This run uses the ASAP7 PDK with modified .lib files. The gates' delay, capacitance and power values were changed, so the results differ from those of the original ASAP7. The other PDK files (.lef, .gds, wire RC) are unchanged.

**src/rtl/common_def_pkg.sv**
```systemverilog
// Shared definitions for the inter-stage pipeline registers.
// Instruction width, NOP encoding and the slot FSM state type.
package common_def;

  localparam int INSTRUCTION_WIDTH = 12;

  localparam logic [INSTRUCTION_WIDTH-1:0] NOP_INSTR =
    12'b1011_0001_0001;

  typedef enum logic [1:0] {
    EMPTY = 2'd0,
    ONE   = 2'd1,
    TWO   = 2'd2
  } slot_state_e;

endpackage

```
**src/rtl/pipe_skid_slot.sv**
```systemverilog
// One elastic slot: main + skid entry under valid/ready.
// up_ready depends on the state register only, never on dn_ready.
module pipe_skid_slot
  import common_def::*;
#(
  parameter int W = 40
) (
  input  logic         clk,
  input  logic         rst,
  input  logic         flush,
  input  logic         up_valid,
  output logic         up_ready,
  input  logic [W-1:0] up_data,
  output logic         dn_valid,
  input  logic         dn_ready,
  output logic [W-1:0] dn_data
);

  slot_state_e  state;
  slot_state_e  state_nxt;
  logic [W-1:0] main_q;
  logic [W-1:0] skid_q;
  logic         push;
  logic         pop;
  logic         load_main;
  logic         load_skid;
  logic         skid_to_main;

  assign up_ready = (state != TWO);
  assign dn_valid = (state != EMPTY);
  assign dn_data  = main_q;
  assign push     = up_valid && up_ready;
  assign pop      = dn_valid && dn_ready;

  // State register; reset empties the slot at once.
  always_ff @(posedge clk or posedge rst) begin
    if (rst) begin
      state <= EMPTY;
    end else begin
      state <= state_nxt;
    end
  end

  // Next state and entry load controls; flush overrides all.
  always_comb begin
    state_nxt    = state;
    load_main    = 1'b0;
    load_skid    = 1'b0;
    skid_to_main = 1'b0;
    unique case (state)
      EMPTY: begin
        if (push) begin
          state_nxt = ONE;
          load_main = 1'b1;
        end
      end
      ONE: begin
        if (push && pop) begin
          load_main = 1'b1;
        end else if (push) begin
          state_nxt = TWO;
          load_skid = 1'b1;
        end else if (pop) begin
          state_nxt = EMPTY;
        end
      end
      TWO: begin
        if (pop) begin
          state_nxt    = ONE;
          skid_to_main = 1'b1;
        end
      end
      default: begin
        state_nxt = EMPTY;
      end
    endcase
    if (flush) begin
      state_nxt    = EMPTY;
      load_main    = 1'b0;
      load_skid    = 1'b0;
      skid_to_main = 1'b0;
    end
  end

  // Payload entries; contents are don't-care while empty.
  always_ff @(posedge clk or posedge rst) begin
    if (rst) begin
      main_q <= '0;
      skid_q <= '0;
    end else begin
      if (load_main) begin
        main_q <= up_data;
      end else if (skid_to_main) begin
        main_q <= skid_q;
      end
      if (load_skid) begin
        skid_q <= up_data;
      end
    end
  end

endmodule

```
**src/rtl/elastic_pipe_reg.sv**
```systemverilog
// Elastic pipeline register: STAGES chained skid slots.
// Perf counters enabled by defining PIPE_PERF_CNT_EN.
module elastic_pipe_reg
  import common_def::*;
#(
  parameter int STAGES  = 1,
  parameter int CTRL_W  = 6,
  parameter int DATA_W  = 22,
  parameter int INSTR_W = INSTRUCTION_WIDTH,
  parameter logic [INSTR_W-1:0] NOP_VAL = NOP_INSTR,
  parameter int CNT_W   = 16
) (
  input  logic               clk,
  input  logic               rst,
  input  logic               flush,
  input  logic               in_valid,
  output logic               in_ready,
  input  logic [CTRL_W-1:0]  in_ctrl,
  input  logic [DATA_W-1:0]  in_data,
  input  logic [INSTR_W-1:0] in_instr,
  output logic               out_valid,
  input  logic               out_ready,
  output logic [CTRL_W-1:0]  out_ctrl,
  output logic [DATA_W-1:0]  out_data,
  output logic [INSTR_W-1:0] out_instr,
  output logic [CNT_W-1:0]   stall_cnt,
  output logic [CNT_W-1:0]   bubble_cnt
);

  localparam int PW = CTRL_W + DATA_W + INSTR_W;

  logic [STAGES:0]         vld;
  logic [STAGES:0]         rdy;
  logic [STAGES:0][PW-1:0] dat;

  logic [CTRL_W-1:0]  last_ctrl;
  logic [DATA_W-1:0]  last_data;
  logic [INSTR_W-1:0] last_instr;

  assign vld[0]   = in_valid;
  assign dat[0]   = {in_ctrl, in_data, in_instr};
  assign in_ready = rdy[0];

  for (genvar i = 0; i < STAGES; i++) begin : g_slot
    pipe_skid_slot #(
      .W(PW)
    ) u_slot (
      .clk      (clk),
      .rst      (rst),
      .flush    (flush),
      .up_valid (vld[i]),
      .up_ready (rdy[i]),
      .up_data  (dat[i]),
      .dn_valid (vld[i+1]),
      .dn_ready (rdy[i+1]),
      .dn_data  (dat[i+1])
    );
  end

  assign rdy[STAGES] = out_ready;
  assign out_valid   = vld[STAGES];

  assign {last_ctrl, last_data, last_instr} = dat[STAGES];

  // Bubble mux: a bubble never carries side effects.
  always_comb begin
    out_ctrl  = '0;
    out_data  = '0;
    out_instr = NOP_VAL;
    if (out_valid) begin
      out_ctrl  = last_ctrl;
      out_data  = last_data;
      out_instr = last_instr;
    end
  end

`ifdef PIPE_PERF_CNT_EN
  logic [CNT_W-1:0] stall_q;
  logic [CNT_W-1:0] bubble_q;

  // Saturating counters; only rst clears them, flush does not.
  always_ff @(posedge clk or posedge rst) begin
    if (rst) begin
      stall_q  <= '0;
      bubble_q <= '0;
    end else begin
      if (out_valid && !out_ready && (stall_q != '1)) begin
        stall_q <= stall_q + 1'b1;
      end
      if (!out_valid && (bubble_q != '1)) begin
        bubble_q <= bubble_q + 1'b1;
      end
    end
  end

  assign stall_cnt  = stall_q;
  assign bubble_cnt = bubble_q;
`else
  assign stall_cnt  = {CNT_W{1'b0}};
  assign bubble_cnt = {CNT_W{1'b0}};
`endif

endmodule

```
**config.mk**
```make
export PLATFORM = asap7
export DESIGN_NAME = elastic_pipe_reg
export DESIGN_NICKNAME = d
export VERILOG_FILES = /design/src/rtl/common_def_pkg.sv /design/src/rtl/pipe_skid_slot.sv /design/src/rtl/elastic_pipe_reg.sv
export SDC_FILE = /design/constraint.sdc
export NUM_CORES = 1
export LEC_CHECK = 0
export ABC_AREA = 1
export BC_NLDM_LIB_FILES = /design/modified/asap7sc7p5t_AO_RVT_FF_nldm_211120.lib /design/modified/asap7sc7p5t_INVBUF_RVT_FF_nldm_220122.lib /design/modified/asap7sc7p5t_OA_RVT_FF_nldm_211120.lib /design/modified/asap7sc7p5t_SIMPLE_RVT_FF_nldm_211120.lib /design/modified/asap7sc7p5t_SEQ_RVT_FF_nldm_220123.lib
export BUFFER_PORTS_ARGS = -buffer_cell BUFx2_ASAP7_75t_R
export CELL_PAD_IN_SITES_DETAIL_PLACEMENT = 0
export CELL_PAD_IN_SITES_GLOBAL_PLACEMENT = 1
export CORE_MARGIN = 1.2
export CORE_UTILIZATION = 25
export CORNER = BC
export DETAILED_ROUTE_END_ITERATION = 8
export PLACE_DENSITY = 0.64
export SETUP_SLACK_MARGIN = 5.0
export SLEW_MARGIN = 20
export SYNTH_ARGS = -nofsm -noshare
export SYNTH_HDL_FRONTEND = slang
export SYNTH_SLANG_ARGS = --single-unit
```
**constraint.sdc**
```tcl
# times in ps, capacitances in fF
create_clock -name clk -period 180 [get_ports clk]
set_input_delay 18 -clock clk [delete_from_list [all_inputs] [get_ports clk]]
set_output_delay 18 -clock clk [all_outputs]
set_load 0.5 [all_outputs]
```
**asap7_excerpts/config.mk**
```make
# Excerpt of asap7/config.mk
# A value set with ?= is a default, which the design's own settings replace.
export DONT_USE_CELLS          = *x1p*_ASAP7* *xp*_ASAP7*
export DONT_USE_CELLS          += SDF* ICG*
export PLACE_DENSITY ?= 0.60
export MIN_ROUTING_LAYER       ?= M2
export MIN_CLK_ROUTING_LAYER   ?= M4
export MAX_ROUTING_LAYER       ?= M7
```
**asap7_excerpts/tech.lef**
```lef
# Excerpt of asap7/lef/asap7_tech_1x_201209.lef
LAYER M1
  TYPE ROUTING ;
  DIRECTION VERTICAL ;
  PITCH 0.036 ;
  WIDTH 0.018 ;
END M1
LAYER M2
  TYPE ROUTING ;
  DIRECTION HORIZONTAL ;
  WIDTH 0.018 ;
  PITCH 0.045 0.036 ;
END M2
LAYER M3
  TYPE ROUTING ;
  DIRECTION VERTICAL ;
  PITCH 0.036 ;
  WIDTH 0.018 ;
END M3
LAYER M4
  TYPE ROUTING ;
  DIRECTION HORIZONTAL ;
  PITCH 0.048 ;
  WIDTH 0.024 ;
END M4
LAYER M5
  TYPE ROUTING ;
  DIRECTION VERTICAL ;
  PITCH 0.048 ;
  WIDTH 0.024 ;
END M5
LAYER M6
  TYPE ROUTING ;
  DIRECTION HORIZONTAL ;
  PITCH 0.064 ;
  WIDTH 0.032 ;
END M6
LAYER M7
  TYPE ROUTING ;
  DIRECTION VERTICAL ;
  PITCH 0.064 ;
  WIDTH 0.032 ;
  TYPE ROUTING ;
  DIRECTION VERTICAL ;
END M7
# Excerpt of asap7/lef/asap7sc7p5t_28_R_1x_220121a.lef
SITE asap7sc7p5t
  CLASS CORE ;
  SIZE 0.054 BY 0.270 ;
END asap7sc7p5t
```
**asap7_excerpts/setRC.tcl**
```tcl
# Excerpt of asap7/setRC.tcl
# Resistance in kohm and capacitance in fF, per um of wire. Final timing uses extracted values instead.
set_layer_rc -layer M2 -resistance 4.62311E-02 -capacitance 1.84542E-01
set_layer_rc -layer M3 -resistance 3.63251E-02 -capacitance 1.53955E-01
set_layer_rc -layer M4 -resistance 2.03083E-02 -capacitance 1.89434E-01
set_layer_rc -layer M5 -resistance 1.93005E-02 -capacitance 1.71593E-01
set_layer_rc -layer M6 -resistance 1.18619E-02 -capacitance 1.76146E-01
set_layer_rc -layer M7 -resistance 1.25311E-02 -capacitance 1.47030E-01
set_wire_rc -signal -resistance 3.23151E-02 -capacitance 1.73323E-01
set_wire_rc -clock -resistance 5.13971E-02 -capacitance 1.44549E-01
```
**asap7_excerpts/modified/cells.lib**
```liberty
/* modified .lib (not the original values) */
/* Excerpt of the modified library that the flow read. Cells: for some kinds of gate, the type with
   the most total area after synthesis of the first run. It also covers part of the worst setup path
   after layout of the first run. Delay tables are given for some arcs of that path, cut to the rows
   and columns near its slews and loads. Further tables are examples, with their first few index
   points only. All files have the units and conditions of the first. Everything else is left out.
   */
/* /design/modified/asap7sc7p5t_AO_RVT_FF_nldm_211120.lib (modified) */
library (asap7sc7p5t_AO_RVT_FF_nldm_211120) {
  delay_model : table_lookup;
  capacitive_load_unit (1,ff);
  leakage_power_unit : "1pW";
  time_unit : "1ps";
  voltage_unit : "1V";
  input_threshold_pct_fall : 50;
  input_threshold_pct_rise : 50;
  nom_voltage : 0.77;
  output_threshold_pct_fall : 50;
  output_threshold_pct_rise : 50;
  slew_lower_threshold_pct_fall : 10;
  slew_lower_threshold_pct_rise : 10;
  slew_upper_threshold_pct_fall : 90;
  slew_upper_threshold_pct_rise : 90;
  lu_table_template (delay_template_7x7_x1) {
    variable_1 : input_net_transition;
    variable_2 : total_output_net_capacitance;
  }
  cell (AOI21x1_ASAP7_75t_R) {
    area : 0.11664;
    leakage_power () {
      value : 48.4756;
    }
    pin (Y) {
      direction : output;
      function : "(!A1 * !B) + (!A2 * !B)";
      timing () {
        related_pin : "A1";
        timing_sense : negative_unate;
        timing_type : combinational;
        cell_rise (delay_template_7x7_x1) {
          index_1 ("5, 10");
          index_2 ("0.36, 0.72, 1.44");
          values ( \
            "5.7891, 6.79424, 8.70939", \
            "6.7011, 7.81851, 9.76683" \
          );
        }
      }
    }
    pin (A1) {
      direction : input;
      capacitance : 1.51254;
    }
    pin (A2) {
      direction : input;
      capacitance : 1.32952;
    }
    pin (B) {
      direction : input;
      capacitance : 1.51478;
    }
  }
}
/* /design/modified/asap7sc7p5t_INVBUF_RVT_FF_nldm_220122.lib (modified) */
library (asap7sc7p5t_INVBUF_RVT_FF_nldm_211120) {
  lu_table_template (delay_template_7x7_x1) {
    variable_1 : input_net_transition;
    variable_2 : total_output_net_capacitance;
  }
  cell (BUFx12f_ASAP7_75t_R) {
    area : 0.26244;
    pin (Y) {
      direction : output;
      function : "A";
      timing () {
        related_pin : "A";
        timing_sense : positive_unate;
        timing_type : combinational;
        cell_fall (delay_template_7x7_x1) {
          index_1 ("10, 20");
          index_2 ("11.52, 23.04, 46.08");
          values ( \
            "18.8796, 22.433, 28.7011", \
            "22.5379, 26.1124, 32.3975" \
          );
        }
      }
    }
    pin (A) {
      direction : input;
      capacitance : 2.44564;
    }
  }
  cell (BUFx2_ASAP7_75t_R) {
    area : 0.0729;
    leakage_power () {
      value : 46.9684;
    }
    pin (Y) {
      direction : output;
      function : "A";
    }
    pin (A) {
      direction : input;
      capacitance : 0.542419;
    }
  }
  cell (BUFx3_ASAP7_75t_R) {
    area : 0.08748;
    pin (Y) {
      direction : output;
      function : "A";
      timing () {
        related_pin : "A";
        timing_sense : positive_unate;
        timing_type : combinational;
        cell_rise (delay_template_7x7_x1) {
          index_1 ("5, 10");
          index_2 ("1.44, 2.88, 5.76");
          values ( \
            "14.0349, 16.0575, 19.5639", \
            "15.8846, 17.8809, 21.3739" \
          );
        }
      }
    }
    pin (A) {
      direction : input;
      capacitance : 0.651902;
    }
  }
  cell (BUFx6f_ASAP7_75t_R) {
    area : 0.1458;
    pin (Y) {
      direction : output;
      function : "A";
      timing () {
        related_pin : "A";
        timing_sense : positive_unate;
        timing_type : combinational;
        cell_fall (delay_template_7x7_x1) {
          index_1 ("10, 20, 40");
          index_2 ("2.88, 5.76");
          values ( \
            "16.1718, 18.1308", \
            "19.8931, 21.8825", \
            "25.2342, 27.3339" \
          );
        }
      }
    }
    pin (A) {
      direction : input;
      capacitance : 1.25317;
    }
  }
  cell (INVx1_ASAP7_75t_R) {
    area : 0.04374;
    leakage_power () {
      value : 11.7418;
    }
    pin (Y) {
      direction : output;
      function : "!A";
      timing () {
        related_pin : "A";
        timing_sense : negative_unate;
        timing_type : combinational;
        cell_rise (delay_template_7x7_x1) {
          index_1 ("5, 10");
          index_2 ("0.72, 1.44, 2.88");
          values ( \
            "4.37585, 6.03971, 9.29781", \
            "5.62111, 7.45655, 10.7" \
          );
        }
      }
    }
    pin (A) {
      direction : input;
      capacitance : 0.642693;
    }
  }
}
/* /design/modified/asap7sc7p5t_OA_RVT_FF_nldm_211120.lib (modified) */
library (asap7sc7p5t_OA_RVT_FF_nldm_211120) {
  lu_table_template (delay_template_7x7_x1) {
    variable_1 : input_net_transition;
    variable_2 : total_output_net_capacitance;
  }
  cell (OA21x2_ASAP7_75t_R) {
    area : 0.10206;
    leakage_power () {
      value : 52.0929;
    }
    pin (Y) {
      direction : output;
      function : "(A1 * B) + (A2 * B)";
      timing () {
        related_pin : "A1";
        timing_sense : positive_unate;
        timing_type : combinational;
        cell_rise (delay_template_7x7_x1) {
          index_1 ("5, 10");
          index_2 ("1.44, 2.88");
          values ( \
            "13.5709, 15.7666", \
            "14.839, 17.0352" \
          );
        }
      }
    }
    pin (A1) {
      direction : input;
      capacitance : 0.828598;
    }
    pin (A2) {
      direction : input;
      capacitance : 0.868977;
    }
    pin (B) {
      direction : input;
      capacitance : 0.85267;
    }
  }
}
/* /design/modified/asap7sc7p5t_SIMPLE_RVT_FF_nldm_211120.lib (modified) */
library (asap7sc7p5t_SIMPLE_RVT_FF_nldm_250407) {
  lu_table_template (delay_template_7x7) {
    variable_1 : input_net_transition;
    variable_2 : total_output_net_capacitance;
  }
  power_lut_template (power_template_7x7) {
    variable_1 : input_transition_time;
    variable_2 : total_output_net_capacitance;
  }
  cell (AND2x2_ASAP7_75t_R) {
    area : 0.08748;
    cell_leakage_power : 35.6419;
    leakage_power () {
      value : 35.6419;
    }
    pin (Y) {
      direction : output;
      function : "(A * B)";
    }
    pin (A) {
      direction : input;
      capacitance : 0.701253;
    }
    pin (B) {
      direction : input;
      capacitance : 0.715494;
    }
  }
  cell (AND2x6_ASAP7_75t_R) {
    area : 0.17496;
    pin (Y) {
      direction : output;
      function : "(A * B)";
      timing () {
        related_pin : "A";
        timing_sense : positive_unate;
        timing_type : combinational;
        cell_fall (delay_template_7x7) {
          index_1 ("5, 10");
          index_2 ("5.76, 11.52, 23.04, 46.08");
          values ( \
            "15.4624, 18.0531, 22.4424, 30.4807", \
            "16.9312, 19.5217, 23.9295, 31.9697" \
          );
        }
      }
    }
    pin (A) {
      direction : input;
      capacitance : 1.39876;
    }
    pin (B) {
      direction : input;
      capacitance : 1.34774;
    }
  }
  cell (MAJx2_ASAP7_75t_R) {
    area : 0.13122;
    cell_leakage_power : 56.9247;
    leakage_power () {
      value : 56.9247;
    }
    pin (Y) {
      direction : output;
      function : "(A * B) + (A * C) + (B * C)";
      timing () {
        related_pin : "A";
        timing_sense : positive_unate;
        timing_type : combinational;
        cell_rise (delay_template_7x7) {
          index_1 ("5, 10");
          index_2 ("1.44, 2.88");
          values ( \
            "12.057, 13.9224", \
            "13.1049, 14.9674" \
          );
        }
      }
    }
    pin (A) {
      direction : input;
      capacitance : 0.904322;
    }
    pin (B) {
      direction : input;
      capacitance : 1.71346;
    }
    pin (C) {
      direction : input;
      capacitance : 1.47557;
    }
  }
  cell (NAND2x1_ASAP7_75t_R) {
    area : 0.08748;
    cell_leakage_power : 56.2276;
    leakage_power () {
      value : 56.2276;
    }
    pin (Y) {
      direction : output;
      function : "(!A) + (!B)";
      timing () {
        related_pin : "A";
        timing_sense : negative_unate;
        timing_type : combinational;
        cell_rise (delay_template_7x7) {
          index_1 ("5, 10, 20");
          index_2 ("0.72, 1.44, 2.88");
          values ( \
            "7.13454, 8.97662, 12.5574", \
            "8.64246, 10.4955, 14.1007", \
            "11.3108, 13.5156, 17.2629" \
          );
        }
      }
      internal_power () {
        related_pin : "B";
        rise_power (power_template_7x7) {
          index_1 ("5, 10, 20");
          index_2 ("0.72, 1.44, 2.88");
          values ( \
            "0.344459, 0.376605, 0.406018", \
            "0.314167, 0.342057, 0.374497", \
            "0.303458, 0.320143, 0.342527" \
          );
        }
      }
    }
    pin (A) {
      direction : input;
      capacitance : 1.06819;
    }
    pin (B) {
      direction : input;
      capacitance : 1.06974;
    }
  }
  cell (NOR2x1_ASAP7_75t_R) {
    area : 0.08748;
    cell_leakage_power : 17.8904;
    leakage_power () {
      value : 17.8904;
    }
    pin (Y) {
      direction : output;
      function : "(!A * !B)";
      internal_power () {
        related_pin : "B";
        rise_power (power_template_7x7) {
          index_1 ("5, 10");
          index_2 ("0.72, 1.44");
          values ( \
            "1.08979, 1.11498", \
            "1.06179, 1.08268" \
          );
        }
      }
    }
    pin (A) {
      direction : input;
      capacitance : 1.08944;
    }
    pin (B) {
      direction : input;
      capacitance : 1.10419;
    }
  }
  cell (NOR2x2_ASAP7_75t_R) {
    area : 0.1458;
    pin (Y) {
      direction : output;
      function : "(!A * !B)";
      timing () {
        related_pin : "B";
        timing_sense : negative_unate;
        timing_type : combinational;
        cell_rise (delay_template_7x7) {
          index_1 ("5, 10, 20");
          index_2 ("1.44, 2.88");
          values ( \
            "5.78565, 7.66603", \
            "7.10633, 9.10053", \
            "8.79464, 11.4362" \
          );
        }
      }
    }
    pin (A) {
      direction : input;
      capacitance : 2.10831;
    }
    pin (B) {
      direction : input;
      capacitance : 2.22658;
    }
  }
  cell (OR2x2_ASAP7_75t_R) {
    area : 0.08748;
    cell_leakage_power : 57.6715;
    leakage_power () {
      value : 57.6715;
    }
    pin (Y) {
      direction : output;
      function : "(A) + (B)";
      timing () {
        related_pin : "A";
        timing_sense : positive_unate;
        timing_type : combinational;
        cell_rise (delay_template_7x7) {
          index_1 ("5, 10, 20");
          index_2 ("1.44, 2.88, 5.76");
          values ( \
            "14.1409, 16.4726, 20.5832", \
            "15.686, 18.0117, 22.1299", \
            "18.598, 20.9237, 25.031" \
          );
        }
      }
    }
    pin (A) {
      direction : input;
      capacitance : 0.832473;
    }
    pin (B) {
      direction : input;
      capacitance : 0.829461;
    }
  }
  cell (TIEHIx1_ASAP7_75t_R) {
    area : 0.04374;
    cell_leakage_power : 0.544853;
    leakage_power () {
      value : 0.544853;
    }
    pin (H) {
      direction : output;
      function : "1";
    }
  }
}
/* /design/modified/asap7sc7p5t_SEQ_RVT_FF_nldm_220123.lib (modified) */
library (asap7sc7p5t_SEQ_RVT_FF_nldm_220123) {
  lu_table_template (delay_template_7x7) {
    variable_1 : input_net_transition;
    variable_2 : total_output_net_capacitance;
  }
  power_lut_template (passive_power_template_7x1) {
    variable_1 : input_transition_time;
  }
  cell (DFFASRHQNx1_ASAP7_75t_R) {
    area : 0.37908;
    leakage_power () {
      value : 122.029;
    }
    pin (QN) {
      direction : output;
      function : "IQN";
      timing () {
        related_pin : "CLK";
        timing_sense : non_unate;
        timing_type : rising_edge;
        cell_fall (delay_template_7x7) {
          index_1 ("20, 40, 80");
          index_2 ("0.72, 1.44, 2.88");
          values ( \
            "28.1912, 30.894, 35.2584", \
            "31.0548, 33.7553, 38.1133", \
            "34.8587, 37.5559, 41.9165" \
          );
        }
      }
    }
    pin (CLK) {
      direction : input;
      capacitance : 0.613845;
      internal_power () {
        when : "(!D * !RESETN * !SETN * !QN)";
        rise_power (passive_power_template_7x1) {
          index_1 ("5, 10, 20");
          values ( \
            "0.51513, 0.507676, 0.500457" \
          );
        }
      }
    }
    pin (D) {
      direction : input;
      capacitance : 0.760583;
    }
    pin (RESETN) {
      direction : input;
      capacitance : 0.979549;
    }
    pin (SETN) {
      direction : input;
      capacitance : 1.42064;
    }
    ff (IQN,IQNN) {
      clear : "!SETN";
      clocked_on : "CLK";
      next_state : "!D";
      preset : "!RESETN";
    }
  }
}
```
The following results are with the modified .lib, not the original.
* After elaboration in Yosys (flattened, before gate mapping)
Index checks and enable logic that the tools add are counted.
** Word-level totals
- RAM bits :: 0
- Memory bits (read-only) :: 0
- Register bits after elaboration :: 82
- Memories :: 0
- Bits in latches :: 0
** Operators by class
- Multiplexer cells :: 22
- Multiply operators :: 0
- $add $sub $neg :: 0
- Eq/ne operators :: 7
- Reductions and logical operators :: 7
- Divide/modulo/power cells :: 0
- $lt $le $gt $ge :: 0
- Bitwise gates (word level) :: 0
- Shift operators :: 0
** Operators with widths (number)
- $mux 40 :: 2
- $mux 22 :: 1
- $mux 12 :: 1
- $mux 2 :: 6
- $mux 1 :: 9
- $mux 6 :: 1
- $ne 3x2->1 const B :: 2
- $pmux 2 s3 :: 1
- $ne 4x2->1 const B :: 1
- $reduce_and 4->1 :: 1
- $reduce_bool 2->1 :: 2
- $logic_and 1x1->1 :: 3
- $ne 3x3->1 const B :: 1
- $eq 2x1->1 const B :: 1
- $eq 2x2->1 const B :: 1
- $logic_not 2->1 :: 1
- $ne 2x2->1 const B :: 1
- $pmux 1 s2 :: 1

* Depth between registers and ports, before layout
Gate-level depths: netlist of the first run.
- Depth in word-level cells :: 7
- Gate-level depth with buffers :: 8
- Depth with buffers taken out :: 6

* By module
A second synthesis of the first run with hierarchy kept.
** Unflattened totals
- Cell total of the unflattened synthesis :: 592
- Area, all modules :: 77.711 µm²
** Modules (own cells, without submodules)
- pipe_skid_slot :: area each 71.034 µm², instances 1, cells each 510, seq. area each 31.085 µm²
- elastic_pipe_reg :: area each 6.678 µm², instances 1, cells each 82, seq. area each 0.000 µm²

* Worst setup path before layout of the first run
OpenSTA, ideal clock, no wires.
- Path kind :: reg-to-reg
- Start point :: register g_slot[0].u_slot.state[0]
- End point :: register g_slot[0].u_slot.main_q[10]
- Setup slack :: 12.1 ps
- Cell stages (with the launch flop) :: 9
- Required time :: 169.7 ps
- Arrival :: 157.6 ps
- Period minus slack after synthesis :: 167.9 ps
- Path through :: DFFASRHQNx1 > BUFx6f > INVx3 > NOR2x2 > NAND2x2 > BUFx3 > BUFx6f > NAND3x1 > NAND2x1
** Between the ends
- Word-level cells in the longest chain between the ends :: 7
** Ends and longest elaborated chain
- start: declaration :: RTL line pipe_skid_slot.sv:19 : slot_state_e state;
- start signal: assignment :: RTL line pipe_skid_slot.sv:40 : state <= state_nxt;
- $ne 2x2->1 or $reduce_bool 2->1 (tied branches) :: RTL line pipe_skid_slot.sv:29, pipe_skid_slot.sv:30
- $logic_and 1x1->1 (on tied branches) :: RTL line pipe_skid_slot.sv:32, pipe_skid_slot.sv:33
- $logic_and 1x1->1 :: RTL line pipe_skid_slot.sv:58 : if (push && pop) begin
- $mux 1 :: RTL line pipe_skid_slot.sv:58
- $pmux 1 s2 :: RTL line pipe_skid_slot.sv:50 : unique case (state)
- $mux 1 :: RTL line pipe_skid_slot.sv:77 : if (flush) begin
- $mux 40 or $reduce_bool 2->1 (tied branches)
- end signal: assignment :: RTL line pipe_skid_slot.sv:92 : main_q <= up_data;
- end signal: assignment :: RTL line pipe_skid_slot.sv:94 : main_q <= skid_q;
- end: declaration :: RTL line pipe_skid_slot.sv:21 : logic [W-1:0] main_q;
Several ways; a longest one is shown, not always the timed one.
A chain may end at the register's enable or synchronous reset.

* Worst setup path after layout of the first run
- Start point :: register g_slot[0].u_slot.state[1]
- End point :: output out_data[15]
** Between the ends
- Word-level cells in the longest chain between the ends :: 2
** Ends and longest elaborated chain
- $reduce_bool 2->1 :: RTL line pipe_skid_slot.sv:30 : assign dn_valid = (state != EMPTY);
- $mux 22 :: RTL line elastic_pipe_reg.sv:70 : if (out_valid) begin
- end: declaration :: RTL line elastic_pipe_reg.sv:24 : output logic [DATA_W-1:0] out_data,
No other way between the ends.

* The excerpt's cells in the synthesized netlist of the first run
** Instances and area
- DFFASRHQNx1 :: number 82, area of all instances 31.085 µm²
- NOR2x1 :: number 158, area of all instances 13.822 µm²
- NAND2x1 :: number 82, area of all instances 7.173 µm²
- OA21x2 :: number 40, area of all instances 4.082 µm²
- INVx1 :: number 85, area of all instances 3.718 µm²
- BUFx2 :: number 48, area of all instances 3.499 µm²
- BUFx6f :: number 4, area of all instances 0.583 µm²
- BUFx12f :: number 2, area of all instances 0.525 µm²
- BUFx3 :: number 6, area of all instances 0.525 µm²
- AOI21x1 :: number 4, area of all instances 0.467 µm²
- NOR2x2 :: number 2, area of all instances 0.292 µm²
- MAJx2 :: number 2, area of all instances 0.262 µm²
- OR2x2 :: number 2, area of all instances 0.175 µm²
- AND2x2 :: number 1, area of all instances 0.087 µm²
- TIEHIx1 :: number 1, area of all instances 0.044 µm²
- other types (8) :: number 53, area of all instances 7.771 µm²
- total :: number 572, area of all instances 74.110 µm²

* Cell delays on the worst setup path of the routed design of the first run
With extracted wires. A load is pins plus wire; the timer also models wire resistance, so a delay can differ from the table's value at that load.
** Launch
- Path kind :: reg-to-output
- Clock arrival at the launching flip-flop :: 58.9 ps
** Arcs
- DFFASRHQNx1 :: arc CLK to QN, transitions rise to fall, input wire delay 0.0 ps, input transition 23.7 ps, fanout 2, load capacitance 2.01 fF, arc delay 33.1 ps
- BUFx6f :: arc A to Y, transitions fall to fall, input wire delay 0.1 ps, input transition 15.7 ps, fanout 2, load capacitance 2.17 fF, arc delay 17.8 ps
- AND2x6 :: arc A to Y, transitions fall to fall, input wire delay 0.1 ps, input transition 6.5 ps, fanout 7, load capacitance 15.97 fF, arc delay 19.2 ps
- BUFx12f :: arc A to Y, transitions fall to fall, input wire delay 2.2 ps, input transition 18.1 ps, fanout 6, load capacitance 15.10 fF, arc delay 21.7 ps
- NOR2x2 :: arc B to Y, transitions fall to rise, input wire delay 3.9 ps, input transition 18.8 ps, fanout 1, load capacitance 0.67 fF, arc delay 7.2 ps
- BUFx3 :: arc A to Y, transitions rise to rise, input wire delay 0.0 ps, input transition 9.2 ps, fanout 1, load capacitance 1.01 fF, arc delay 15.0 ps
** End of the path
- Arrival :: 179.4 ps
- Required time :: 162.0 ps
- Setup slack :: -17.4 ps

The following results are with the modified .lib, not the original.
==> results of run 1 <==
[placed cells by master (no fill, tap or decap), drive strengths merged]
cell type	Yosys	final
AO21	4	4
AOI21	4	4
NAND3	38	38
TIEHI	1	82
AND2	1	1
INV	86	92
MAJ	2	2
OAI21	3	3
OA21	40	40
NOR3	1	1
NOR2	160	160
TIELO	1	32
NAND2	86	90
OR2	2	2
DFFASRHQN	82	82
BUF	61	245
[layer usage]
metal  GRT usage  wire length (um)
M7             0                 0
M6             0                 0
M5        0.0196                85
M4        0.0182               126
M3        0.0980               785
M2         0.114               688
[cell type report]
| class | count | area, sq um |
|---|---|---|
| multi-input cells | 345 | 36.7 |
| flip-flops and latches | 82 | 31.1 |
| repair buffers | 235 | 22.6 |
| clock buffers | 10 | 1.36 |
| inverters | 86 | 3.86 |
| clock inverters | 6 | 0.321 |
| fillers | 1483 | 188 |
| well taps | 126 | 3.67 |
| tie cells | 114 | 4.99 |
[repair_timing]
action / 4_1_cts / 5_1_grt
setup buffers: 6 / 7
resized for setup: 48 / 84
hold endpoints to repair: 93 / 0
setup endpoints to repair: 42 / 107
hold buffers: 89 / 0
cloned: 2 / 13
pin swaps: 1 / 37
[registers in the layout (all words and copies together) (netlist names)]
| name | count |
|---|---|
| g_slot.u_slot.dn_data | 40 |
| g_slot.u_slot.skid_q | 40 |
| g_slot.u_slot.state | 2 |
[per-stage QoR]
stage	cells	instance area [sq um]	hold WS [ps]	util	setup slack, ps
floorplan	684	79.0	22.8	-	12.1
global placement	871	88.0	37.1	0.301	14.9
detailed placement	871	88.0	37.0	0.301	14.3
CTS	984	98.5	1.59	0.337	-19.8
global route	1004	105	1.85	0.358	-26.0
finish	1004	105	4.73	0.358	-17.4
[power groups by stage]
stage | Sequential (mW) | Combinational, mW | Clock (mW)
finish | 1.46 | 1.03 | 0.638
detailed placement | 1.47 | 0.838 | 0
CTS | 1.44 | 0.984 | 0.653
global route | 1.48 | 1.07 | 0.670
floorplan | 1.45 | 0.688 | 0
global placement | 1.47 | 0.837 | 0
[path summary, 6_finish.rpt]
path | startpoint | endpoint | slack [ps]
setup / recovery | g_slot[0].u_slot.state[1] | out_data[15] | -17
setup reg to reg | g_slot[0].u_slot.state[1] | g_slot[0].u_slot.dn_data[11] | -10
max in group asynchronous | rst | g_slot[0].u_slot.state[1] | 111
hold / removal | in_instr[2] | g_slot[0].u_slot.skid_q[2] | 5
hold reg to reg | g_slot[0].u_slot.skid_q[0] | g_slot[0].u_slot.skid_q[0] | 37
min in group asynchronous | rst | g_slot[0].u_slot.dn_data[38] | 9
[cells by family (layout without fill, tap and decap cells)]
group / Yosys count / in the layout
compound gates: 51 / 51
simple gates: 288 / 292
buf+inv: 147 / 337
flops: 82 / 82
fa+ha+maj: 2 / 2
other cells: 2 / 114
[critical path, stage by stage (launching register included)]
cell         delay, ps
DFFASRHQNx1         33
BUFx6f              18
AND2x6              19
BUFx12f             22
NOR2x2               7
BUFx3               15
==> impl_metrics.env, run 1 <==
export IMPL_status="finished, violations left"
export IMPL_violations="setup timing"
export IMPL_dr_first_iter_drc_count=33
export IMPL_synth_cell_types=23
export IMPL_synth_xor_xnor_area_share=0
export IMPL_min_path_cells=4
export IMPL_root_buffer="BUFx4"
export IMPL_power_frac_seq=0.468
export IMPL_die_area_sq_um=385
export IMPL_io_buffers=86
export IMPL_worstPathArrival_ps=179
export IMPL_p_per_area_nw_per_um2=29900
export IMPL_numCtsBuffers=9
export IMPL_rr_worst_depth=10
export IMPL_drt_total_wl_um=1690
export IMPL_synth_top_area_frac=0.419
export IMPL_fp_row_count=63
export IMPL_drv_cap=0
export IMPL_cts_sinks=82
export IMPL_p_clk_frac=0.204
export IMPL_drive_above_1_share=0.391
export IMPL_antennaDiodeCount=0
export IMPL_setup_slack_ps=-17.4
export IMPL_ioPinCount=119
export IMPL_ir_drop_v=0.00657
export IMPL_synth_compound_area_frac=0.0708
export IMPL_syn_area_per_cell_sq_um=0.130
export IMPL_netlist_area_sq_um=74.1
export IMPL_required_ps=162
export IMPL_synthTopCellsByArea="DFFASRHQNx1, NOR2x1, NAND2x1"
export IMPL_p_comb_frac=0.329
export IMPL_clock_latency_ps=60
export IMPL_ys_flop_type="DFFASRHQNx1"
export IMPL_synthCells=572
export IMPL_crit_path_end_kind="primary output"
export IMPL_areaGrowthSynthToFinish_pct=41.1
export IMPL_grt_first_pass_wirelength_um=2500
export IMPL_grt_max_degree=29
export IMPL_route_detailed_drc=0
export IMPL_relSlewSlack=0.779
export IMPL_rsz0062_at_grt="true"
export IMPL_cts_tree="built"
export IMPL_grtUsageTotal=0.0508
export IMPL_finalSetupViolCount=71
export IMPL_finalNetCount=918
export IMPL_num_vias=5273
export IMPL_die_w_um=19.6
export IMPL_skew_ps=3.19
export IMPL_crit_type="reg -> out"
export IMPL_setup_tns_final_ps=-748
export IMPL_async_reset_ff_frac=1.00
export IMPL_path_max_fanout=7
export IMPL_max_freq_ghz=5.07
export IMPL_die_y_um=19.6
export IMPL_hp_class="in -> reg"
export IMPL_p_total_mw=3.13
export IMPL_tightest_slew_ps=70.7
export IMPL_synth_top_area_cell="DFFASRHQNx1"
export IMPL_dp_hpwl_um=1130
export IMPL_p_int_mw=2.32
export IMPL_yosysSeqAreaShare=0.419
export IMPL_overflow=0
export IMPL_clk_pin_slew_worst_paths_ps=25
export IMPL_hold_viol=0
export IMPL_yosysMostFrequentCell="NOR2x1"
export IMPL_synthTopCellsByCount="NOR2x1, INVx1, DFFASRHQNx1, NAND2x1, BUFx2"
export IMPL_gp_congestion=0.514
export IMPL_final_min_clock_period_ps=197
export IMPL_p_sw_uw=808
export IMPL_p_leak_nw=34.8
export IMPL_synthSimpleGateAreaFrac=0.383
export IMPL_coreArea_sq_um=292
export IMPL_h_tree_depth=3
export IMPL_synth_comb_area_leader="simple AND/OR/NAND/NOR gates"
export IMPL_finalCritPeriodShare=1.10
export IMPL_slew_violations=0
export IMPL_initial_core_util=0.254
export IMPL_start_kind="flip-flop"
export IMPL_netSwitchingFraction=0.258
export IMPL_synth_ff_latch_count=82
export IMPL_first_pass_iters=4
export IMPL_synth_fa_ha_area_frac=0.00354
export IMPL_grt_pass1_vias=5114
export IMPL_antenna_left=0
export IMPL_clockBufferDepth=2
export IMPL_yosys_warnings=1
export IMPL_wire_per_inst_um=1.68
export IMPL_avgViaCountPerCell=5.25
(Power assumes the default switching activity.)
==> inputs of run 2 (changes only) <==
CORE_UTILIZATION = 40   (was 25)
PLACE_DENSITY = 0.88   (was 0.64)
TNS_END_PERCENT = 100   (was unset)
The following results are with the modified .lib, not the original.
==> impl_metrics.env, run 2 (synthesized netlist as in run 1, its figures left out) <==
export IMPL_status="finished, violations left"
export IMPL_violations="setup timing"
export IMPL_critPathTopFamily="simple AND/OR/NAND/NOR gates"
export IMPL_cts_tree="built"
export IMPL_wl_m3_um=728
export IMPL_antennaDiodeCount=0
export IMPL_wl_m2_um=555
export IMPL_dp_hpwl_um=971
export IMPL_grt_pass1_vias=4965
export IMPL_p_total_mw=3.25
export IMPL_max_freq_ghz=5.24
export IMPL_rr_worst_depth=9
export IMPL_setup_tns_final_ps=-432
export IMPL_ir_drop_v=0.0107
export IMPL_path_cells="BUFx6f, BUFx6f, NAND2x2, NOR2x2, NAND2x2, BUFx10, NOR2x1, NOR2x1, NAND2x1"
export IMPL_p_per_area_nw_per_um2=31600
export IMPL_rrSetupSlack_ps=-11
export IMPL_min_path_cells=6
export IMPL_grt_max_degree=31
export IMPL_layout_common_cells="BUFx2, NOR2x1, INVx1"
export IMPL_slew_violations=0
export IMPL_wire_per_inst_um=1.51
export IMPL_drive_above_1_share=0.366
export IMPL_hold_path_endpoint="g_slot[0].u_slot.dn_data[19]"
export IMPL_antenna_left=0
export IMPL_setup_slack_ps=-10.9
export IMPL_avgViaCountPerCell=5.35
export IMPL_required_ps=236
export IMPL_path_buf_inv=3
export IMPL_hp_class="in -> reg"
export IMPL_grtUsageTotal=0.0678
export IMPL_p_leak_nw=34.5
export IMPL_clockBufferDepth=2
export IMPL_cp_slowest_stage_delay_ps=36
export IMPL_start_kind="flip-flop"
export IMPL_io_buffers=86
export IMPL_regToRegEndpoint="g_slot[0].u_slot.dn_data[18]"
export IMPL_coreArea_sq_um=179
export IMPL_areaGrowthSynthToFinish_pct=38.4
export IMPL_rsz0062_at_grt="true"
export IMPL_cts_sinks=82
export IMPL_postLayoutCellArea_sq_um=103
export IMPL_finalCritPeriodShare=1.06
export IMPL_route_detailed_drc=0
export IMPL_min_delay_start="in_data[7]"
export IMPL_num_vias=5213
export IMPL_tightest_slew_ps=73.5
export IMPL_drt_total_wl_um=1470
export IMPL_drv_cap=0
export IMPL_clk_pin_slew_worst_paths_ps=25
export IMPL_h_tree_depth=3
export IMPL_hold_ws_ps=2.03
export IMPL_ioPinCount=119
export IMPL_relSlewSlack=0.770
export IMPL_fp_row_count=49
export IMPL_path_max_fanout=18
export IMPL_layout_commonest_cell="BUFx2"
export IMPL_die_y_um=16.0
export IMPL_crit_type="reg -> reg"
export IMPL_cp_slowest_cell="DFFASRHQNx1"
export IMPL_die_w_um=16.0
export IMPL_dr_wl_m4_um=111
export IMPL_grt_first_pass_wirelength_um=2300
export IMPL_crit_path_end_kind="flip-flop"
export IMPL_worstPathArrival_ps=247
export IMPL_die_area_sq_um=256
export IMPL_gp_congestion=0.551
export IMPL_clock_latency_ps=59
export IMPL_post_place_ws_ps=10.6
export IMPL_finalNetCount=917
export IMPL_root_buffer="BUFx4"
export IMPL_first_pass_iters=4
export IMPL_dr_first_iter_drc_count=94
export IMPL_hold_viol=0
export IMPL_final_min_clock_period_ps=191
export IMPL_numCtsBuffers=9
export IMPL_overflow=0
export IMPL_initial_core_util=0.413
export IMPL_r2r_start="g_slot[0].u_slot.state[1]"
export IMPL_finalSetupViolCount=96
export IMPL_cp_depth=9
export IMPL_top_layer="M5"
export IMPL_place_area_sq_um=85.7
export IMPL_skew_ps=3.98
## run 2: changes by cell type in the layout (fill, tap and decap cells not counted), sizes merged
cell,before,now
BUF,245,249
NAND2,90,86
INV,92,90
## run 2: how the worst max path moves through the flow
| stage | slack [ps] | endpoint | start |
|---|---|---|---|
| 2_1_floorplan | 12 | g_slot[0].u_slot.dn_data[10] | g_slot[0].u_slot.state[0] |
| 3_3_place_gp | 12 | g_slot[0].u_slot.dn_data[17] | g_slot[0].u_slot.state[0] |
| 3_5_place_dp | 11 | g_slot[0].u_slot.dn_data[7] | g_slot[0].u_slot.state[0] |
| 4_1_cts | -7 | out_data[7] | g_slot[0].u_slot.state[1] |
| 5_1_grt | -15 | g_slot[0].u_slot.dn_data[18] | g_slot[0].u_slot.state[1] |
| 6_report | -11 | g_slot[0].u_slot.dn_data[18] | g_slot[0].u_slot.state[1] |
## run 2: worst reg2reg max path: stages, from the launching register on
cell         delay, ps
DFFASRHQNx1         36
BUFx6f              21
BUFx6f              16
NAND2x2             10
NOR2x2              13
NAND2x2             21
BUFx10              33
NOR2x1              23
NOR2x1               9
NAND2x1              6
## run 2: power breakdown
group | leakage, nW | internal (mW) | switching (mW)
logic | 27.3 | 0.685 | 0.364
registers | 6.27 | 1.30 | 0.146
clock network | 0.898 | 0.492 | 0.263
total | 34.5 | 2.47 | 0.772
## run 2: cell type report
class,count,area [sq um]
Clock buffer,11,1.79
Clock inverter,4,0.204
Fill cell,958,76.7
Inverter,86,3.81
Multi-Input combinational cell,341,35.1
Sequential cell,82,31.1
Tap cell,98,2.86
Tie cell,114,4.99
Timing Repair Buffer,238,22.8
## run 2: metrics by stage
stage / utilization / cells
floorplan: - / 684
global placement: 0.478 / 828
detailed placement: 0.478 / 828
CTS: 0.545 / 955
global route: 0.572 / 974
finish: 0.572 / 974
## run 2: what timing repair did
action / CTS / global route
pin swaps: 6 / 14
setup buffers: 9 / 10
endpoints found under the setup margin: 42 / 118
gates resized for setup: 55 / 58
cloned: 0 / 8
hold buffers: 103 / 1
endpoints found under the hold margin: 99 / 1
## run 2: per-layer routing
| metal | vias up | track usage |
|---|---|---|
| M6 | 0 | 0 |
| M4 | 73 | 0.0208 |
| M5 | 0 | 0.0280 |
| M2 | 2749 | 0.148 |
| M7 | - | 0 |
| M3 | 245 | 0.135 |
| M1 | 2146 | - |
==> inputs of run 3 (changes only) <==
ABC_CLOCK_PERIOD_IN_PS = 180   (was unset)
CELL_PAD_IN_SITES_DETAIL_PLACEMENT = unset   (was 0)
CELL_PAD_IN_SITES_GLOBAL_PLACEMENT = unset   (was 1)
CORE_UTILIZATION = 45   (was 40)
PLACE_DENSITY = 0.8   (was 0.88)
The following results are with the modified .lib, not the original.
==> impl_metrics.env, run 3 (synthesized netlist as in run 1, its figures left out) <==
export IMPL_regToRegEndpoint="g_slot[0].u_slot.dn_data[35]"
export IMPL_cp_slowest_cell="DFFASRHQNx1"
export IMPL_hold_viol=0
export IMPL_power_frac_seq=0.487
export IMPL_place_inst=824
export IMPL_dr_first_iter_drc_count=81
export IMPL_postLayoutCellArea_sq_um=99.6
export IMPL_crit_type="reg -> reg"
export IMPL_first_pass_iters=3
export IMPL_die_area_sq_um=232
export IMPL_grt_first_pass_wirelength_um=2320
export IMPL_coreArea_sq_um=158
export IMPL_worstPathArrival_ps=239
export IMPL_max_freq_ghz=5.30
export IMPL_netSwitchingFraction=0.261
export IMPL_fp_row_count=46
export IMPL_regArea_sq_um=31.1
export IMPL_dp_hpwl_um=982
export IMPL_skew_ps=3.95
export IMPL_status="finished, violations left"
export IMPL_grt_pass1_vias=5112
export IMPL_r2r_start="g_slot[0].u_slot.state[1]"
export IMPL_finalNetCount=908
export IMPL_overflow=0
export IMPL_cp_slowest_stage_delay_ps=35
export IMPL_layout_cells_non_filler=959
export IMPL_p_int_mw=2.18
export IMPL_die_y_um=15.2
export IMPL_critPathMostFrequentCell="BUFx6f"
export IMPL_finalSetupViolCount=97
export IMPL_rrSetupSlack_ps=-9
export IMPL_ioPinCount=119
export IMPL_multi_input_area_sq_um=35.0
export IMPL_drt_total_wl_um=1480
export IMPL_numCtsBuffers=9
export IMPL_final_min_clock_period_ps=189
export IMPL_place_area_sq_um=85.4
export IMPL_num_vias=5278
export IMPL_io_buffers=86
export IMPL_violations="setup timing"
export IMPL_rr_worst_depth=9
export IMPL_drv_cap=0
export IMPL_path_max_fanout=6
export IMPL_ir_drop_v=0.00693
export IMPL_antenna_left=0
export IMPL_finalCritPeriodShare=1.05
export IMPL_root_buffer="BUFx4"
export IMPL_required_ps=230
export IMPL_grtUsageTotal=0.0771
export IMPL_p_clk_frac=0.170
export IMPL_setup_slack_ps=-8.61
export IMPL_rsz0062_at_grt="true"
export IMPL_avgViaCountPerCell=5.50
export IMPL_tightest_slew_ps=89.8
export IMPL_min_delay_start="in_data[3]"
export IMPL_cp_depth=9
export IMPL_min_path_cells=6
export IMPL_hp_class="in -> reg"
export IMPL_path_cells="BUFx6f, BUFx6f, NAND2x2, NOR2x2, NAND2x2, BUFx6f, BUFx12f, NAND3x1, NAND2x1"
export IMPL_p_comb_frac=0.343
export IMPL_fillers=803
export IMPL_cts_sinks=82
export IMPL_clk_pin_slew_worst_paths_ps=26
export IMPL_slew_violations=0
export IMPL_p_per_area_nw_per_um2=29600
export IMPL_relSlewSlack=0.720
export IMPL_layout_common_cells="BUFx2, NOR2x1, INVx1"
export IMPL_die_w_um=15.2
export IMPL_start_kind="flip-flop"
export IMPL_route_detailed_drc=0
export IMPL_antennaDiodeCount=0
export IMPL_areaGrowthSynthToFinish_pct=34.4
export IMPL_crit_path_end_kind="flip-flop"
export IMPL_path_buf_inv=4
export IMPL_layout_commonest_cell="BUFx2"
export IMPL_grt_max_degree=29
export IMPL_initial_core_util=0.468
export IMPL_drive_above_1_share=0.358
export IMPL_h_tree_depth=3
export IMPL_clockBufferDepth=2
export IMPL_clock_latency_ps=60
export IMPL_wire_per_inst_um=1.54
export IMPL_p_leak_nw=31.7
export IMPL_cts_tree="built"
export IMPL_p_sw_uw=769
export IMPL_critPathTopFamily="buffers and inverters"
export IMPL_gp_congestion=0.558
export IMPL_hold_path_endpoint="g_slot[0].u_slot.dn_data[15]"
==> run 3: cell count changes in the layout (fill, tap and decap cells not counted), moves of 3 or more <==
cell,delta
NAND3x2,+3
BUFx3,-3
NOR2x2,+3
BUFx12f,-7
NAND2x1,+10
NAND3x1,-3
INVx3,+4
NOR2x1,-3
BUFx6f,-4
NAND2x2,-10
==> run 3: how the worst max path moves through the flow <==
stage,slack [ps],end,from
after floorplan,12,g_slot[0].u_slot.dn_data[10],g_slot[0].u_slot.state[0]
after global placement,10,g_slot[0].u_slot.dn_data[0],g_slot[0].u_slot.state[1]
after detailed placement,9,g_slot[0].u_slot.dn_data[0],g_slot[0].u_slot.state[1]
after CTS,-7,out_instr[4],g_slot[0].u_slot.state[0]
after global routing,-14,g_slot[0].u_slot.dn_data[35],g_slot[0].u_slot.state[1]
final,-9,g_slot[0].u_slot.dn_data[35],g_slot[0].u_slot.state[1]
==> run 3: stage by stage <==
| step | hold WS, ps | power, mW | setup WS [ps] | utilization | TNS, ps |
|---|---|---|---|---|---|
| 2_1_floorplan | 22.8 | 2.14 | 12.1 | - | 0 |
| 6_report | 1.05 | 2.94 | -8.61 | 0.629 | -371 |
| 4_1_cts | 0.0868 | 2.90 | -6.91 | 0.607 | -125 |
| 5_1_grt | 0.433 | 3.02 | -14.1 | 0.629 | -925 |
| 3_5_place_dp | 37.1 | 2.28 | 9.46 | 0.540 | 0 |
| 3_3_place_gp | 37.1 | 2.27 | 10.4 | 0.540 | 0 |
==> run 3: power groups by stage <==
stage,Combinational (mW),Clock (mW),Sequential [mW]
after CTS,0.957,0.507,1.43
after global placement,0.806,0,1.46
after detailed placement,0.812,0,1.47
after global routing,1.05,0.526,1.45
final,1.01,0.500,1.44
after floorplan,0.688,0,1.45
==> run 3: worst register-to-register path, stage delays in order (launching register included) <==
cell and delay, ps:
DFFASRHQNx1 35, BUFx6f 20, BUFx6f 17, NAND2x2 11, NOR2x2 13, NAND2x2 19
BUFx6f 23, BUFx12f 19, NAND3x1 14, NAND2x1 8
==> run 3: area by class of cell <==
cell class,count,area share
clock buffer,9,0.00922
clock inverter,6,0.00381
inverter,86,0.0385
multi-input combinational,341,0.352
sequential,82,0.312
tap,92,0.0269
tie,114,0.0501
timing repair buffer,229,0.208
==> run 3: what timing repair did <==
action	CTS	global route
setup buffers	7	6
endpoints found under the setup margin	42	122
resized for setup	48	39
pin swaps	4	13
hold buffers	99	1
gates cloned	1	6
endpoints found under the hold margin	100	1
==> run 3: per-layer routing <==
layer,GRT usage,up-vias,wire length [um]
M7,0,-,0
M2,0.170,2790,541
M3,0.150,287,699
M4,0.0281,75,167
M6,0,0,0
M5,0.0303,0,73
M1,-,2126,-
